**config.mk**
```make
export PLATFORM = asap7
export DESIGN_NAME = nand_cmd_sequencer
export DESIGN_NICKNAME = d
export VERILOG_FILES = /design/src/rtl/nand_cmd_sequencer.sv
export SDC_FILE = /design/constraint.sdc
export NUM_CORES = 1
export LEC_CHECK = 0
export ABC_AREA = 0
export ABC_CLOCK_PERIOD_IN_PS = 343
export BUFFER_PORTS_ARGS = -buffer_cell BUFx3_ASAP7_75t_R
export CAP_MARGIN = 0
export CORE_MARGIN = 1
export CORE_UTILIZATION = 52
export CORNER = TC
export DETAILED_ROUTE_END_ITERATION = 6
export PLACE_DENSITY = 0.87
export SYNTH_ARGS = -nofsm -noshare
export SYNTH_HDL_FRONTEND = slang
export SYNTH_SLANG_ARGS = --single-unit
```
**constraint.sdc**
```tcl
# times in ps, capacitances in fF
create_clock -name clk -period 343 [get_ports clk]
set_input_delay 34.3 -clock clk [delete_from_list [all_inputs] [get_ports clk]]
set_output_delay 34.3 -clock clk [all_outputs]
set_load 2 [all_outputs]
```
**src/rtl/nand_cmd_sequencer.sv**
```systemverilog
// Page read / page program command sequencer feeding nand_interface control codes.
// All outputs decode from registered state; io_out and rd_data are registered.
module nand_cmd_sequencer #(
  parameter int         ADDR_CYCLES  = 3,
  parameter int         LEN_W        = 12,
  parameter logic [7:0] PROG_CONFIRM = 8'h10,
  parameter int         TIMEOUT      = 4095
) (
  input  logic                     clk,
  input  logic                     reset,
  input  logic                     start,
  input  logic                     op_prog,
  input  logic [7:0]               cmd,
  input  logic [8*ADDR_CYCLES-1:0] addr,
  input  logic [LEN_W-1:0]         len,
  input  logic [7:0]               wr_data,
  output logic                     wr_req,
  output logic [7:0]               rd_data,
  output logic                     rd_valid,
  output logic [7:0]               io_out,
  output logic                     io_oe,
  input  logic [7:0]               io_in,
  input  logic                     rb,
  output logic [2:0]               h_cntrl,
  output logic                     e_d,
  output logic                     h_rd_wr,
  output logic                     busy,
  output logic                     done,
  output logic                     err
);
  localparam int         AW        = 8 * ADDR_CYCLES;
  localparam int         TW        = $clog2(TIMEOUT + 1);
  localparam logic [TW-1:0] TMO_LAST = TW'(TIMEOUT - 1);
  localparam logic [2:0] ACNT_LAST = 3'(ADDR_CYCLES - 1);

  localparam logic [2:0] C_CLE = 3'b000;
  localparam logic [2:0] C_RE  = 3'b001;
  localparam logic [2:0] C_WE  = 3'b010;
  localparam logic [2:0] C_ALE = 3'b011;
  localparam logic [2:0] C_WP  = 3'b101;
  localparam logic [2:0] C_CE  = 3'b110;
  localparam logic [2:0] C_RDY = 3'b111;

  typedef enum logic [4:0] {
    S_IDLE, S_CE_ON, S_WP_OFF, S_CMD_SET, S_CMD_WE, S_ADDR_SET, S_ADDR_WE,
    S_ALE_OFF, S_DSET, S_DWE, S_CONF_SET, S_CONF_WE, S_WAIT_RDY, S_WP_ON,
    S_RD, S_CAP, S_CE_OFF
  } state_e;

  state_e          state_q, state_d;
  logic            prog_q, prog_d;
  logic [7:0]      cmd_q, cmd_d;
  logic [AW-1:0]   addr_sh_q, addr_sh_d;
  logic [LEN_W-1:0] len_q, len_d;
  logic [2:0]      acnt_q, acnt_d;
  logic [TW-1:0]   tmo_q, tmo_d;
  logic [7:0]      io_out_q, io_out_d;
  logic [7:0]      rd_data_q, rd_data_d;
  logic            err_q, err_d;

  always_ff @(posedge clk or negedge reset) begin
    if (!reset) begin
      state_q   <= S_IDLE;
      prog_q    <= 1'b0;
      cmd_q     <= '0;
      addr_sh_q <= '0;
      len_q     <= '0;
      acnt_q    <= '0;
      tmo_q     <= '0;
      io_out_q  <= '0;
      rd_data_q <= '0;
      err_q     <= 1'b0;
    end else begin
      state_q   <= state_d;
      prog_q    <= prog_d;
      cmd_q     <= cmd_d;
      addr_sh_q <= addr_sh_d;
      len_q     <= len_d;
      acnt_q    <= acnt_d;
      tmo_q     <= tmo_d;
      io_out_q  <= io_out_d;
      rd_data_q <= rd_data_d;
      err_q     <= err_d;
    end
  end

  always_comb begin
    state_d   = state_q;
    prog_d    = prog_q;
    cmd_d     = cmd_q;
    addr_sh_d = addr_sh_q;
    len_d     = len_q;
    acnt_d    = acnt_q;
    tmo_d     = '0;
    io_out_d  = io_out_q;
    rd_data_d = rd_data_q;
    err_d     = err_q;
    case (state_q)
      S_IDLE: if (start) begin
        state_d   = S_CE_ON;
        prog_d    = op_prog;
        cmd_d     = cmd;
        addr_sh_d = addr;
        len_d     = len;
        acnt_d    = '0;
        err_d     = 1'b0;
      end
      S_CE_ON:    state_d = prog_q ? S_WP_OFF : S_CMD_SET;
      S_WP_OFF:   state_d = S_CMD_SET;
      S_CMD_SET:  state_d = S_CMD_WE;
      S_CMD_WE:   state_d = S_ADDR_SET;
      S_ADDR_SET: begin
        state_d   = S_ADDR_WE;
        addr_sh_d = addr_sh_q >> 8;
      end
      S_ADDR_WE: begin
        if (acnt_q == ACNT_LAST) state_d = S_ALE_OFF;
        else begin
          acnt_d  = acnt_q + 3'd1;
          state_d = S_ADDR_SET;
        end
      end
      S_ALE_OFF: begin
        if (!prog_q)            state_d = S_WAIT_RDY;
        else if (len_q == '0)   state_d = S_CONF_SET;
        else                    state_d = S_DSET;
      end
      S_DSET: state_d = S_DWE;
      S_DWE: begin
        len_d   = len_q - LEN_W'(1);
        state_d = (len_q == LEN_W'(1)) ? S_CONF_SET : S_DSET;
      end
      S_CONF_SET: state_d = S_CONF_WE;
      S_CONF_WE:  state_d = S_WAIT_RDY;
      S_WAIT_RDY: begin
        tmo_d = tmo_q + TW'(1);
        if (rb) begin
          if (prog_q)           state_d = S_WP_ON;
          else if (len_q == '0) state_d = S_CE_OFF;
          else                  state_d = S_RD;
        end else if (tmo_q == TMO_LAST) begin
          // Timeout abandons any remaining data phase.
          err_d   = 1'b1;
          state_d = prog_q ? S_WP_ON : S_CE_OFF;
        end
      end
      S_WP_ON: state_d = S_CE_OFF;
      S_RD: begin
        state_d   = S_CAP;
        rd_data_d = io_in;
      end
      S_CAP: begin
        len_d   = len_q - LEN_W'(1);
        state_d = (len_q == LEN_W'(1)) ? S_CE_OFF : S_RD;
      end
      S_CE_OFF: state_d = S_IDLE;
      default:  state_d = S_IDLE;
    endcase
    // Load the I/O byte on entry so it is already stable when the SET state begins.
    case (state_d)
      S_CMD_SET:  io_out_d = cmd_q;
      S_ADDR_SET: io_out_d = addr_sh_q[7:0];
      S_DSET:     io_out_d = wr_data;
      S_CONF_SET: io_out_d = PROG_CONFIRM;
      default:    io_out_d = io_out_q;
    endcase
  end

  always_comb begin
    h_cntrl  = C_CE;
    e_d      = 1'b0;
    h_rd_wr  = 1'b0;
    io_oe    = 1'b0;
    wr_req   = 1'b0;
    rd_valid = 1'b0;
    done     = 1'b0;
    case (state_q)
      S_IDLE:     ;
      S_CE_ON:    e_d = 1'b1;
      S_WP_OFF:   h_cntrl = C_WP;
      S_CMD_SET:  begin h_cntrl = C_CLE; e_d = 1'b1; io_oe = 1'b1; end
      S_CMD_WE:   begin h_cntrl = C_WE;  e_d = 1'b1; io_oe = 1'b1; end
      S_ADDR_SET: begin h_cntrl = C_ALE; e_d = 1'b1; io_oe = 1'b1; end
      S_ADDR_WE:  begin h_cntrl = C_WE;  e_d = 1'b1; io_oe = 1'b1; end
      S_ALE_OFF:  h_cntrl = C_ALE;
      S_DSET:     begin e_d = 1'b1; io_oe = 1'b1; wr_req = 1'b1; end
      S_DWE:      begin h_cntrl = C_WE;  e_d = 1'b1; io_oe = 1'b1; end
      S_CONF_SET: begin h_cntrl = C_CLE; e_d = 1'b1; io_oe = 1'b1; end
      S_CONF_WE:  begin h_cntrl = C_WE;  e_d = 1'b1; io_oe = 1'b1; end
      S_WAIT_RDY: h_cntrl = C_RDY;
      S_WP_ON:    begin h_cntrl = C_WP; e_d = 1'b1; end
      S_RD:       begin h_cntrl = C_RE; e_d = 1'b1; h_rd_wr = 1'b1; end
      S_CAP:      begin e_d = 1'b1; rd_valid = 1'b1; end
      S_CE_OFF:   done = 1'b1;
      default:    ;
    endcase
  end

  assign busy    = (state_q != S_IDLE);
  assign io_out  = io_out_q;
  assign rd_data = rd_data_q;
  assign err     = err_q;

endmodule

```
=== Word level (Yosys, flattened, before mapping) ===
Cells that the tools add are included.

* Reductions and logical operators: 20
* Mux-type cells: 33
* Equality and inequality tests: 27
* Add/sub/neg operators: 3

{| class="wikitable"
|+ Operators with widths
! kind !! number
|-
| $pmux 5 s16 || 1
|-
| $eq 5x4->1 const B || 10
|-
| $pmux 24 s2 || 1
|-
| $mux 5 || 7
|-
| $pmux 8 s4 || 1
|-
| $eq 5x3->1 const B || 5
|-
| $mux 12 || 2
|-
| $mux 24 || 1
|-
| $pmux 12 s2 || 1
|-
| $pmux 3 s6 || 1
|-
| $eq 5x2->1 const B || 3
|-
| $add 12x1->12 const B || 1
|-
| $eq 12x1->1 const B || 1
|-
| $eq 12x12->1 const B || 1
|-
| $logic_not 12->1 || 1
|-
| $reduce_or 12->1 || 1
|-
| $sub 12x1->12 const B || 1
|-
| $mux 1 || 10
|-
| $mux 3 || 3
|-
| $ne 2x2->1 const B || 4
|-
| $reduce_bool 2->1 || 4
|-
| $reduce_or 2->1 || 4
|-
| $reduce_or 8->1 || 1
|-
| $mux 2 || 3
|-
| 13 further kinds || 15
|}

* Input port bits: 65
* Output and inout port bits: 27
* Flip-flop bits (word level): 82
* Word-level logic and storage cells: 93

=== Longest topological paths before layout ===
Gate-level depths: netlist of the first run.

* Word-level depth: 7
* Depth in mapped cells: 10

=== Worst setup path after synthesis of the first run ===
Ideal clock, no wire load.

* Path kind: register to register
* Start: register tmo_q[6]
* End: register io_out_q[7], in the netlist io_out[7]
* Slack: -42.6 ps
* Clock period less this slack: 385.6 ps
* Data arrival time: 362.8 ps
* Stages on the path, launching flop included: 10
* Path through: DFFASRHQNx1 -> OR4x1 -> OR5x1 -> OA211x2 -> OR4x1 -> BUFx6f -> OR2x6 -> OR2x6 -> OA222x2 -> AOI21x1

* Longest elaborated chain between the ends: 6

{| class="wikitable"
|+ RTL lines
! element !! line !! text
|-
| from (decl) || 56 || <nowiki>logic [TW-1:0] tmo_q, tmo_d;</nowiki>
|-
| from (signal assigned) || 80 || <nowiki>tmo_q <= tmo_d;</nowiki>
|-
| $eq 12x12->1 * || 141 || <nowiki>end else if (tmo_q == TMO_LAST) begin</nowiki>
|-
| $mux 5 * || 141 ||
|-
| $mux 5 * || 137 || <nowiki>if (rb) begin</nowiki>
|-
| $pmux 5 s16 * || 98 || <nowiki>case (state_q)</nowiki>
|-
| named net state_d[2] || 50 || <nowiki>state_e state_q, state_d;</nowiki>
|-
| $eq 5x4->1 (tied with other cells) || 160 || <nowiki>case (state_d)</nowiki>
|-
| $pmux 8 s4 / $reduce_bool 4->1 (equally long branches) || -- ||
|-
| to (signal assigned) || 81 || <nowiki>io_out_q <= io_out_d;</nowiki>
|-
| to (decl) || 57 || <nowiki>logic [7:0] io_out_q, io_out_d;</nowiki>
|}

Mark *: on every way through the listed nets, which the timed path passes. The rest lies on a longest branch.
A chain may end at the register's enable or synchronous reset.

=== Final worst setup path of the first run ===
* Start: register tmo_q[5]
* End: register io_out_q[4], in the netlist io_out[4]

* Longest elaborated chain between the ends: 6

{| class="wikitable"
|+ RTL lines
! element !! line
|-
| $eq 12x12->1 * || 141
|-
| $mux 5 * || 141
|-
| $mux 5 * || 137
|-
| $pmux 5 s16 * || 98
|-
| $eq 5x4->1 (tied with other cells) || 160
|-
| $pmux 8 s4 / $reduce_bool 4->1 (equally long branches) || --
|}

Mark *: on every way between the ends. The rest lies on a longest branch, timed or not.

==> results of run 1 <==
==> final cells by class <==
class / instances / area [um^2] / area share
sequential: 82 / 31.1 / 0.328
inverter: 67 / 2.97 / 0.0314
tap: 84 / 2.45 / 0.0258
clock inverter: 4 / 0.598 / 0.00631
multi-input combinational: 308 / 32.7 / 0.345
clock buffer: 12 / 1.37 / 0.0145
tie: 82 / 3.59 / 0.0378
timing repair buffer: 231 / 20.0 / 0.211
==> placed cells by master (no fill, tap or decap), types with 7 or more instances in the layout <==
master         n
INVx1         65
OAI21x1        8
AO21x1        43
NOR2x1        24
OR2x2          9
OA222x2        7
AND2x2        15
AND3x1        28
TIEHIx1       82
BUFx2         47
BUFx4         11
AOI21x1       25
AO32x1        25
OR3x1         18
BUFx3        177
DFFASRHQNx1   82
NAND2x1       28
OA211x2       13
OA21x2        16
==> flip-flops by register name, summed over array words and instances (netlist names) <==
name       cells
acnt_q         3
addr_sh_q     24
cmd_q          8
err            1
io_out         8
len_q         12
prog_q         1
rd_data        8
state_q        5
tmo_q         12
==> what timing repair did <==
| item | in CTS | in global routing |
|---|---|---|
| cloned | 2 | 1 |
| pin swaps | 7 | 18 |
| hold buffers | 31 | 15 |
| setup endpoints to repair | 13 | 14 |
| endpoints found under the hold margin | 31 | 15 |
| resized for setup | 9 | 9 |
| setup buffers | 7 | 10 |
==> worst max-delay path by stage <==
stage,end,slack [ps],cells after the start
CTS,io_out[1],-34,8
finish,io_out[4],-42,10
global placement,io_out[2],-45,8
detailed placement,io_out[7],-51,8
global route,io_out[2],-45,9
floorplan,io_out[7],-39,9
==> kinds of logic (layout without fill, tap and decap cells) <==
logic type             count (synthesis)  in the layout  share of synthesized area
AO/OA/AOI/OAI                        155            155                      0.258
XOR/XNOR                               8              8                     0.0187
other                                  1             82                   0.000637
buffers and inverters                 95            314                     0.0752
flip-flops                            82             82                      0.453
AND/OR/NAND/NOR                      145            145                      0.195
==> per-stage QoR <==
step / instance area [um^2] / setup slack (ps)
6_report: 94.8 / -42.0
5_1_grt: 94.8 / -44.8
4_1_cts: 92.5 / -34.3
3_5_place_dp: 87.1 / -51.3
3_3_place_gp: 87.1 / -44.9
2_1_floorplan: 72.2 / -39.3
==> layer usage <==
layer | track usage | vias to the layer above
M7 | 0 | -
M6 | 0 | 0
M5 | 0.0390 | 0
M4 | 0.0289 | 67
M3 | 0.240 | 546
M2 | 0.246 | 3239
M1 | - | 2223
==> power by group through the flow <==
stage	logic, mW	clock network (mW)	registers, mW
floorplan	0.755	0	0.510
global placement	0.991	0	0.505
detailed placement	1.02	0	0.506
CTS	1.04	0.182	0.498
global route	1.13	0.191	0.507
finish	1.09	0.182	0.502
==> critical path, cell delays in order, from the launching register on <==
cell         delay (ps)
DFFASRHQNx1          65
OR4x1                42
OR5x1                53
OA211x2              35
OR4x2                54
BUFx3                26
NOR2x1               19
BUFx3                23
OAI21x1              12
OAI21x1              10
OA31x2               30
==> impl_metrics.csv, run 1 <==
group,metric,value,unit
logic_synthesis,ys_ff_latch,82,
drt,drcViolationCount,0,
clock_network,cts_sinks,82,
power_and_ir_drop,vdd_ir_drop_max,5.57,mV
logic_synthesis,synth_top_area_frac,0.453,
sta,skew,4.96,ps
grt,grt_max_degree,83,
logic_synthesis,yosysMostFrequentCell,"DFFASRHQNx1",
drt,wl_m4,204,um
floorplan,initial_core_util,0.529,
power_and_ir_drop,p_sw_frac,0.406,
logic_synthesis,ys_async_sr_fraction,1.00,
place,placed_cells,789,
floorplan,dieHeight,13.5,um
clock_network,cts_inserted_buffers,9,
power_and_ir_drop,intPower,1.05,mW
worst_setup_path,r2r_end,"io_out[4]",
logic_synthesis,yosys-top-cells-count,"DFFASRHQNx1 (82), INVx1 (67), AO21x1 (43)",
drt,first_pass_iters,4,
sta,rsz0062_at_grt,"yes",
grt,grt_pass1_wl,2.68,mm
sta,relSlewSlack,0.143,
logic_synthesis,synth.largest_area_cell,"DFFASRHQNx1",
drt,drtIter0Drc,210,
drt,wl_m3,888,um
worst_setup_path,startpoint,"tmo_q[5]",
run_status,outcome,"complete, but fails checks",
logic_synthesis,yosysWarnings,1,
floorplan,pin_count,92,
power_and_ir_drop,power.density,18700,nW/um^2
drt,wl_per_cell,1.95,um
sta,tightestPinTransition,274,ps
sta,layout_worst_path_cycle_share,1.12,
floorplan,fp-row-count,42,
sta,setup_viol,9,
power_and_ir_drop,p_seq_frac,0.283,
worst_setup_path,r2r_start,"tmo_q[5]",
drt,vias,6075,
worst_hold_path,hold_path_class,"in -> async",
layout,nNetsFinal,846,
clock_network,cts_tree,"built",
logic_synthesis,syn_area_per_cell,0.141,um^2
layout,syn2layout_area_growth,38.1,%
worst_setup_path,worstPathArrival,437,ps
clock_network,path_clk_slew,27,ps
floorplan,chipWidth,13.5,um
grt,track_usage,0.113,
sta,layout_min_cycle_time,385,ps
grt,overflow,0,
worst_setup_path,required,395,ps
logic_synthesis,syn-instance-count,486,
worst_setup_path,path_max_fanout,5,
place,io_buffers,91,
layout,utilization,0.730,
power_and_ir_drop,power_frac_comb,0.614,
sta,hold-worst-slack,2.87,ps
sta,fin_setup_tns,-318,ps
sta,layout_setup_ws,-42.0,ps
worst_setup_path,endpoint_kind,"flip-flop",
logic_synthesis,synth.distinct_cells,39,
power_and_ir_drop,power.total,1.77,mW
layout,drive_above_1_share,0.420,
clock_network,htree_num_levels,3,
worst_setup_path,critPathKind,"reg -> reg",
layout,post_layout_nonfiller_instances,870,
sta,max_freq,2600,MHz
layout,n_antenna_cell,0,
logic_synthesis,ys_top_cells_by_area,"DFFASRHQNx1 (45%), AO21x1 (5.5%), INVx1 (4.3%), AO32x1 (4.2%), AOI21x1 (4.2%)",
drt,wl,1.70,mm
power_and_ir_drop,clkPwrFrac,0.103,
place,place_congestion,0.622,
power_and_ir_drop,p_sw,719,uW
logic_synthesis,ys_seq_area_frac,0.453,
power_and_ir_drop,p_leak,76.0,nW
floorplan,core,130,um^2
run,drv_cap,0,
place,place_hpwl,1.17,mm
run_status,violations,"setup timing",
logic_synthesis,synth_ff_type,"DFFASRHQNx1",
logic_synthesis,netlist_area,68.6,um^2
worst_setup_path,rrSetupSlack,-42,ps
clock_network,root_buffer,"BUFx4",
grt,grt_pass1_vias,5641,
clock_network,clockBufferDepth,2,
clock_network,clkLatencyLatePin,65,ps
drt,maxUsedRoutingLayer,"M5",
layout,fillCellCount,552,
sta,hold_violations,0,
sta,drv_slew,0,
worst_setup_path,cp-start-kind,"flip-flop",
drt,ant_nets,0,
floorplan,die-area,182,um^2
drt,via_per_inst,6.98,
drt,wl_m2,544,um
worst_setup_path,reg2regPathDepth,10,
Power figures use the tool's default switching activity.
==> run 2, diff against run 1 <==
--- a/config.mk
+++ b/config.mk
@@ -9,6 +9,7 @@
 export ABC_CLOCK_PERIOD_IN_PS = 343
 export BUFFER_PORTS_ARGS = -buffer_cell BUFx3_ASAP7_75t_R
 export CAP_MARGIN = 0
+export CORE_ASPECT_RATIO = 0.5
 export CORE_MARGIN = 1
 export CORE_UTILIZATION = 52
 export CORNER = TC
==> run 2 against run 1 <==
- the flow still finishes with violations (setup timing)
- sequential power hardly changed
- global-route usage fell by 0.71 points
- sequential share of layout area increased by 0.051 points
- final cell count decreased by 1.8%
- utilization is 1.6 points higher
- via count shrank 1.7%
- clock power hardly changed
- final area fell by 0.15%
- clock skew decreased by 0.78 ps
- first-iteration DRC count is 8.6% lower
- total power decreased by 0.38%
- critical path type unchanged
- critical endpoint unchanged
==> impl_metrics.csv, run 2 (synthesis results as in run 1) <==
group,metric,value,unit
worst_setup_path,reg2regPathDepth,8,
layout,largest_reg_flops,24,
run_status,outcome,"complete, but fails checks",
floorplan,core,127,um^2
sta,layout_min_cycle_time,379,ps
drt,wl,1.65,mm
sta,rsz0062_at_grt,"yes",
worst_setup_path,r2r_end,"io_out[4]",
power_and_ir_drop,vdd_ir_drop_max,9.56,mV
power_and_ir_drop,p_leak,77.1,nW
drt,wl_per_cell,1.93,um
worst_setup_path,path_delay_family,"simple AND/OR/NAND/NOR gates",
drt,first_pass_iters,4,
worst_setup_path,path_cells,"OR4x1 -> OR5x1 -> OA211x2 -> OR4x2 -> AND3x2 -> NAND2x2 -> AND3x1 -> OA31x2",
worst_hold_path,holdCritStartpoint,"addr[12]",
clock_network,htree_num_levels,3,
layout,multiInputGateArea,32.6,um^2
clock_network,root_buffer,"BUFx4",
worst_setup_path,cp-start-kind,"flip-flop",
layout,nNetsFinal,856,
drt,wl_m4,217,um
worst_hold_path,worstHoldPathCells,4,
worst_setup_path,worstPathArrival,428,ps
sta,layout_worst_path_cycle_share,1.11,
worst_setup_path,path_buf_inv,0,
floorplan,fp-row-count,29,
floorplan,dieHeight,10.1,um
place,io_buffers,91,
place,place_hpwl,1.14,mm
drt,wl_m3,799,um
worst_setup_path,path_depth,8,
worst_setup_path,rrSetupSlack,-36,ps
run_status,violations,"setup timing",
clock_network,path_clk_slew,27,ps
sta,max_freq,2640,MHz
layout,largest_registers,"addr_sh_q x24, len_q x12, tmo_q x12",
place,place_congestion,0.593,
worst_setup_path,crit_path_max_incr_delay,65,ps
grt,grt_pass1_wl,2.55,mm
worst_setup_path,slowest_stage,"DFFASRHQNx1",
layout,seq_area,31.1,um^2
power_and_ir_drop,power.total,1.76,mW
layout,n_antenna_cell,0,
floorplan,pin_count,92,
layout,final_area,94.6,um^2
worst_setup_path,required,392,ps
sta,setup_viol,10,
worst_hold_path,whs_endpoint,"addr_sh_q[12]",
worst_setup_path,critPathKind,"reg -> reg",
floorplan,initial_core_util,0.541,
place,dpl-instance-area,86.4,um^2
worst_setup_path,endpoint_kind,"flip-flop",
layout,layout_commonest_cell,"BUFx3",
drt,maxUsedRoutingLayer,"M5",
sta,hold_violations,0,
sta,tightestPinTransition,172,ps
layout,drive_above_1_share,0.427,
drt,drtIter0Drc,192,
layout,mostFrequentLayoutCells,"BUFx3 (175), DFFASRHQNx1 (82), TIEHIx1 (82)",
grt,track_usage,0.106,
clock_network,cts_inserted_buffers,9,
worst_hold_path,hold_path_class,"in -> reg",
clock_network,cts_sinks,82,
sta,relSlewSlack,0.463,
clock_network,cts_tree,"built",
run,drv_cap,0,
grt,overflow,0,
layout,fillCellCount,555,
worst_setup_path,path_max_fanout,9,
layout,max_flop_register,"addr_sh_q",
floorplan,chipWidth,18.2,um
drt,wl_m2,558,um
drt,ant_nets,0,
sta,drv_slew,0,
grt,grt_pass1_vias,5412,
sta,skew,4.18,ps
drt,via_per_inst,6.99,
drt,vias,5970,
layout,syn2layout_area_growth,37.9,%
sta,layout_setup_ws,-36.4,ps
floorplan,die-area,185,um^2
power_and_ir_drop,power.density,18600,nW/um^2
worst_setup_path,r2r_start,"tmo_q[2]",
drt,drcViolationCount,0,
grt,grt_max_degree,52,
clock_network,clockBufferDepth,2,
clock_network,clkLatencyLatePin,65,ps
[run 2: changes by cell type in the layout (fill, tap and decap cells not counted)]
cell,delta
NOR2x1,-1
INVx5,+2
AND3x4,-1
INVx1,+1
BUFx6f,+3
NOR2x2,+1
CKINVDCx5p33,-1
BUFx2,+8
AND3x2,+1
INVx6,-1
BUFx3,-2
[run 2: area by class of cell]
cell class                      instances  area share
Clock buffer                           11      0.0137
Clock inverter                          5     0.00462
Inverter                               67      0.0311
Multi-Input combinational cell        308       0.345
Sequential cell                        82       0.328
Tap cell                               58      0.0179
Tie cell                               82      0.0379
Timing Repair Buffer                  241       0.221
[run 2: how the worst max path moves through the flow]
stage | from | to
floorplan | tmo_q[8] | io_out[7]
global route | tmo_q[2] | io_out[5]
finish | tmo_q[2] | io_out[4]
detailed placement | tmo_q[2] | io_out[5]
CTS | tmo_q[2] | io_out[5]
global placement | tmo_q[10] | io_out[2]
[run 2: repair_timing]
item | 4_1_cts | 5_1_grt
hold buffers | 42 | 12
pin swaps | 3 | 8
gates cloned | 0 | 2
gates resized for setup | 6 | 10
setup buffers | 3 | 17
setup endpoints to repair | 30 | 17
endpoints found under the hold margin | 86 | 12
[run 2: per-layer routing]
metal,GRT usage,vias to the layer above
M1,-,2243
M2,0.247,3112
M3,0.206,546
M4,0.0312,69
M5,0.0364,0
M6,0,0
M7,0,-
[run 2: power breakdown]
| group | switching (mW) | leakage (nW) | internal, mW |
|---|---|---|---|
| Combinational | 0.527 | 61.2 | 0.555 |
| Clock | 0.104 | 2.13 | 0.0766 |
| Sequential | 0.0797 | 13.7 | 0.422 |
[run 2: tightest hold or removal path: stages]
cell	delay (ps)
BUFx3	14
INVx1	6
AO32x1	23
AOI21x1	8
[run 2: metrics by stage]
stage | hold slack (ps) | setup slack [ps] | TNS [ps] | util | std cells
final | 1.74 | -36.4 | -290 | 0.746 | 854
after global routing | 0.370 | -47.9 | -399 | 0.746 | 854
after CTS | 0.0626 | -36.9 | -307 | 0.723 | 825
after detailed placement | 57.8 | -40.3 | -385 | 0.681 | 764
after global placement | 56.6 | -35.9 | -297 | 0.681 | 764
after floorplan | 13.1 | -39.3 | -322 | - | 567
==> run 3, diff against run 2 <==
--- a/config.mk
+++ b/config.mk
@@ -9,12 +9,14 @@
 export ABC_CLOCK_PERIOD_IN_PS = 343
 export BUFFER_PORTS_ARGS = -buffer_cell BUFx3_ASAP7_75t_R
 export CAP_MARGIN = 0
+export CELL_PAD_IN_SITES_DETAIL_PLACEMENT = 0
+export CELL_PAD_IN_SITES_GLOBAL_PLACEMENT = 1
 export CORE_ASPECT_RATIO = 0.5
 export CORE_MARGIN = 1
-export CORE_UTILIZATION = 52
+export CORE_UTILIZATION = 41
 export CORNER = TC
 export DETAILED_ROUTE_END_ITERATION = 6
-export PLACE_DENSITY = 0.87
+export PLACE_DENSITY = 0.86
 export SYNTH_ARGS = -nofsm -noshare
 export SYNTH_HDL_FRONTEND = slang
 export SYNTH_SLANG_ARGS = --single-unit
==> run 3 against run 2 <==
- the flow still finishes with violations (setup timing)
- clock skew barely moved
- setup slack better by 2.5 ps
- count of clock-buffer cells in the layout fell by 1
- register-to-register slack improved by 3 ps
- final area fell by 1.2%
- sequential share of layout area increased by 0.39 points
- maximum frequency rose by 0.67%
- clock power is 11% lower
- sequential power is 0.8% lower
- sequential cell count stayed put
==> impl_metrics.csv, run 3 (synthesis results as in run 1) <==
group,metric,value,unit
worst_setup_path,r2r_start,"tmo_q[10]",
drt,first_pass_iters,4,
sta,skew,4.17,ps
worst_hold_path,whs_endpoint,"io_out[2]",
sta,layout_min_cycle_time,377,ps
run,drv_cap,0,
layout,seq_area,31.1,um^2
power_and_ir_drop,power_frac_comb,0.623,
worst_setup_path,endpoint_kind,"flip-flop",
floorplan,chipWidth,20.3,um
grt,track_usage,0.0852,
worst_setup_path,critPathKind,"reg -> reg",
layout,mostFrequentLayoutCells,"BUFx3 (168), DFFASRHQNx1 (82), TIEHIx1 (82)",
grt,overflow,0,
sta,hold_violations,0,
sta,rsz0062_at_grt,"yes",
drt,drtIter0Drc,181,
layout,n_antenna_cell,0,
place,place_congestion,0.591,
place,dp_slack,-39.0,ps
worst_setup_path,cp-start-kind,"flip-flop",
sta,tightestPinTransition,268,ps
floorplan,dieHeight,11.1,um
floorplan,initial_core_util,0.422,
grt,grt_pass1_vias,5250,
worst_setup_path,rrSetupSlack,-34,ps
clock_network,root_buffer,"BUFx4",
drt,vias,5856,
drt,via_per_inst,6.92,
worst_setup_path,path_cells,"OR4x1 -> OR5x1 -> OA211x2 -> OR4x2 -> AND3x2 -> AO21x2 -> OA222x2 -> AOI21x1",
sta,max_freq,2650,MHz
floorplan,pin_count,92,
drt,ant_nets,0,
sta,relSlewSlack,0.164,
layout,layout_commonest_cell,"BUFx3",
layout,multiInputGateArea,32.6,um^2
power_and_ir_drop,clkPwrFrac,0.092,
power_and_ir_drop,intPower,1.04,mW
clock_network,cts_inserted_buffers,9,
sta,layout_worst_path_cycle_share,1.10,
power_and_ir_drop,power.density,18700,nW/um^2
floorplan,die-area,226,um^2
worst_setup_path,slowest_stage,"DFFASRHQNx1",
power_and_ir_drop,p_sw_frac,0.402,
power_and_ir_drop,p_leak,75.1,nW
worst_setup_path,path_buf_inv,0,
clock_network,cts_tree,"built",
clock_network,clockBufferDepth,2,
layout,drive_above_1_share,0.415,
power_and_ir_drop,p_seq_frac,0.285,
worst_setup_path,worstPathArrival,424,ps
clock_network,htree_num_levels,3,
worst_hold_path,worstHoldPathCells,4,
grt,grt_pass1_wl,2.50,mm
sta,fin_setup_tns,-272,ps
run_status,violations,"setup timing",
layout,nNetsFinal,842,
worst_setup_path,startpoint,"tmo_q[10]",
clock_network,cts_sinks,82,
drt,wl,1.62,mm
worst_hold_path,hold_path_class,"in -> reg",
grt,grt_max_degree,83,
floorplan,fp-row-count,33,
sta,drv_slew,0,
worst_setup_path,path_delay_family,"simple AND/OR/NAND/NOR gates",
layout,max_flop_register,"addr_sh_q",
run_status,outcome,"complete, but fails checks",
sta,setup_viol,9,
worst_setup_path,crit_path_max_incr_delay,63,ps
clock_network,path_clk_slew,26,ps
power_and_ir_drop,vdd_ir_drop_max,6.16,mV
worst_hold_path,holdCritStartpoint,"wr_data[2]",
place,place_hpwl,1.16,mm
clock_network,clkLatencyLatePin,66,ps
place,io_buffers,91,
layout,largest_reg_flops,24,
layout,largest_registers,"addr_sh_q x24, len_q x12, tmo_q x12",
power_and_ir_drop,p_sw,702,uW
worst_setup_path,reg2regPathDepth,8,
worst_setup_path,r2r_end,"io_out[1]",
floorplan,core,163,um^2
worst_setup_path,path_max_fanout,7,
worst_setup_path,required,390,ps
drt,wl_per_cell,1.92,um
drt,drcViolationCount,0,
layout,syn2layout_area_growth,36.3,%
sta,layout_setup_ws,-33.8,ps
layout,fillCellCount,840,
==> run 3: what timing repair did <==
action,in CTS,in global routing
cloned,0,3
resized for setup,7,11
setup endpoints to repair,19,12
pin swaps,5,4
hold buffers,28,18
setup buffers,7,5
hold endpoints to repair,28,18
==> run 3: through the flow <==
stage	cell area [um^2]	hold WS (ps)	cells	power (mW)	utilization
3_5_place_dp	86.7	57.6	771	1.53	0.533
4_1_cts	90.9	0.529	820	1.71	0.559
2_1_floorplan	72.2	13.1	567	1.27	-
3_3_place_gp	86.7	57.0	771	1.52	0.533
6_report	93.5	1.81	846	1.75	0.575
5_1_grt	93.5	-0.0192	846	1.81	0.575
==> run 3: routing by layer <==
layer	wire, um	part of all wire	track usage	vias up
M7	0	0	0	-
M6	0	0	0	0
M5	54	0.033	0.0222	0
M4	189	0.12	0.0265	63
M3	770	0.47	0.165	412
M2	608	0.37	0.202	3168
M1	-	-	-	2213
==> run 3: power groups by stage <==
stage	Sequential [mW]	Combinational (mW)	Clock [mW]
floorplan	0.510	0.755	0
global placement	0.504	1.02	0
detailed placement	0.506	1.02	0
CTS	0.497	1.05	0.162
global route	0.504	1.13	0.171
finish	0.497	1.09	0.161
==> run 3: area by class of cell <==
cell class              count  share of cell area
clock buffers              10              0.0117
clock inverters             4             0.00374
inverters                  67              0.0315
multi-input cells         308               0.349
flip-flops and latches     82               0.332
well taps                  66              0.0206
tie cells                  82              0.0384
repair buffers            227               0.213
==> run 3: worst max-delay path by stage <==
stage	endpoint	slack (ps)	depth (start not counted)
after CTS	io_out[1]	-33	8
after detailed placement	io_out[0]	-39	8
final	io_out[1]	-34	8
after floorplan	io_out[7]	-39	9
after global routing	io_out[6]	-43	8
after global placement	io_out[5]	-36	8
==> run 3: worst min-delay path, stage by stage <==
cell     delay, ps
BUFx3           14
INVx1            6
OA222x2         21
AOI21x1          9
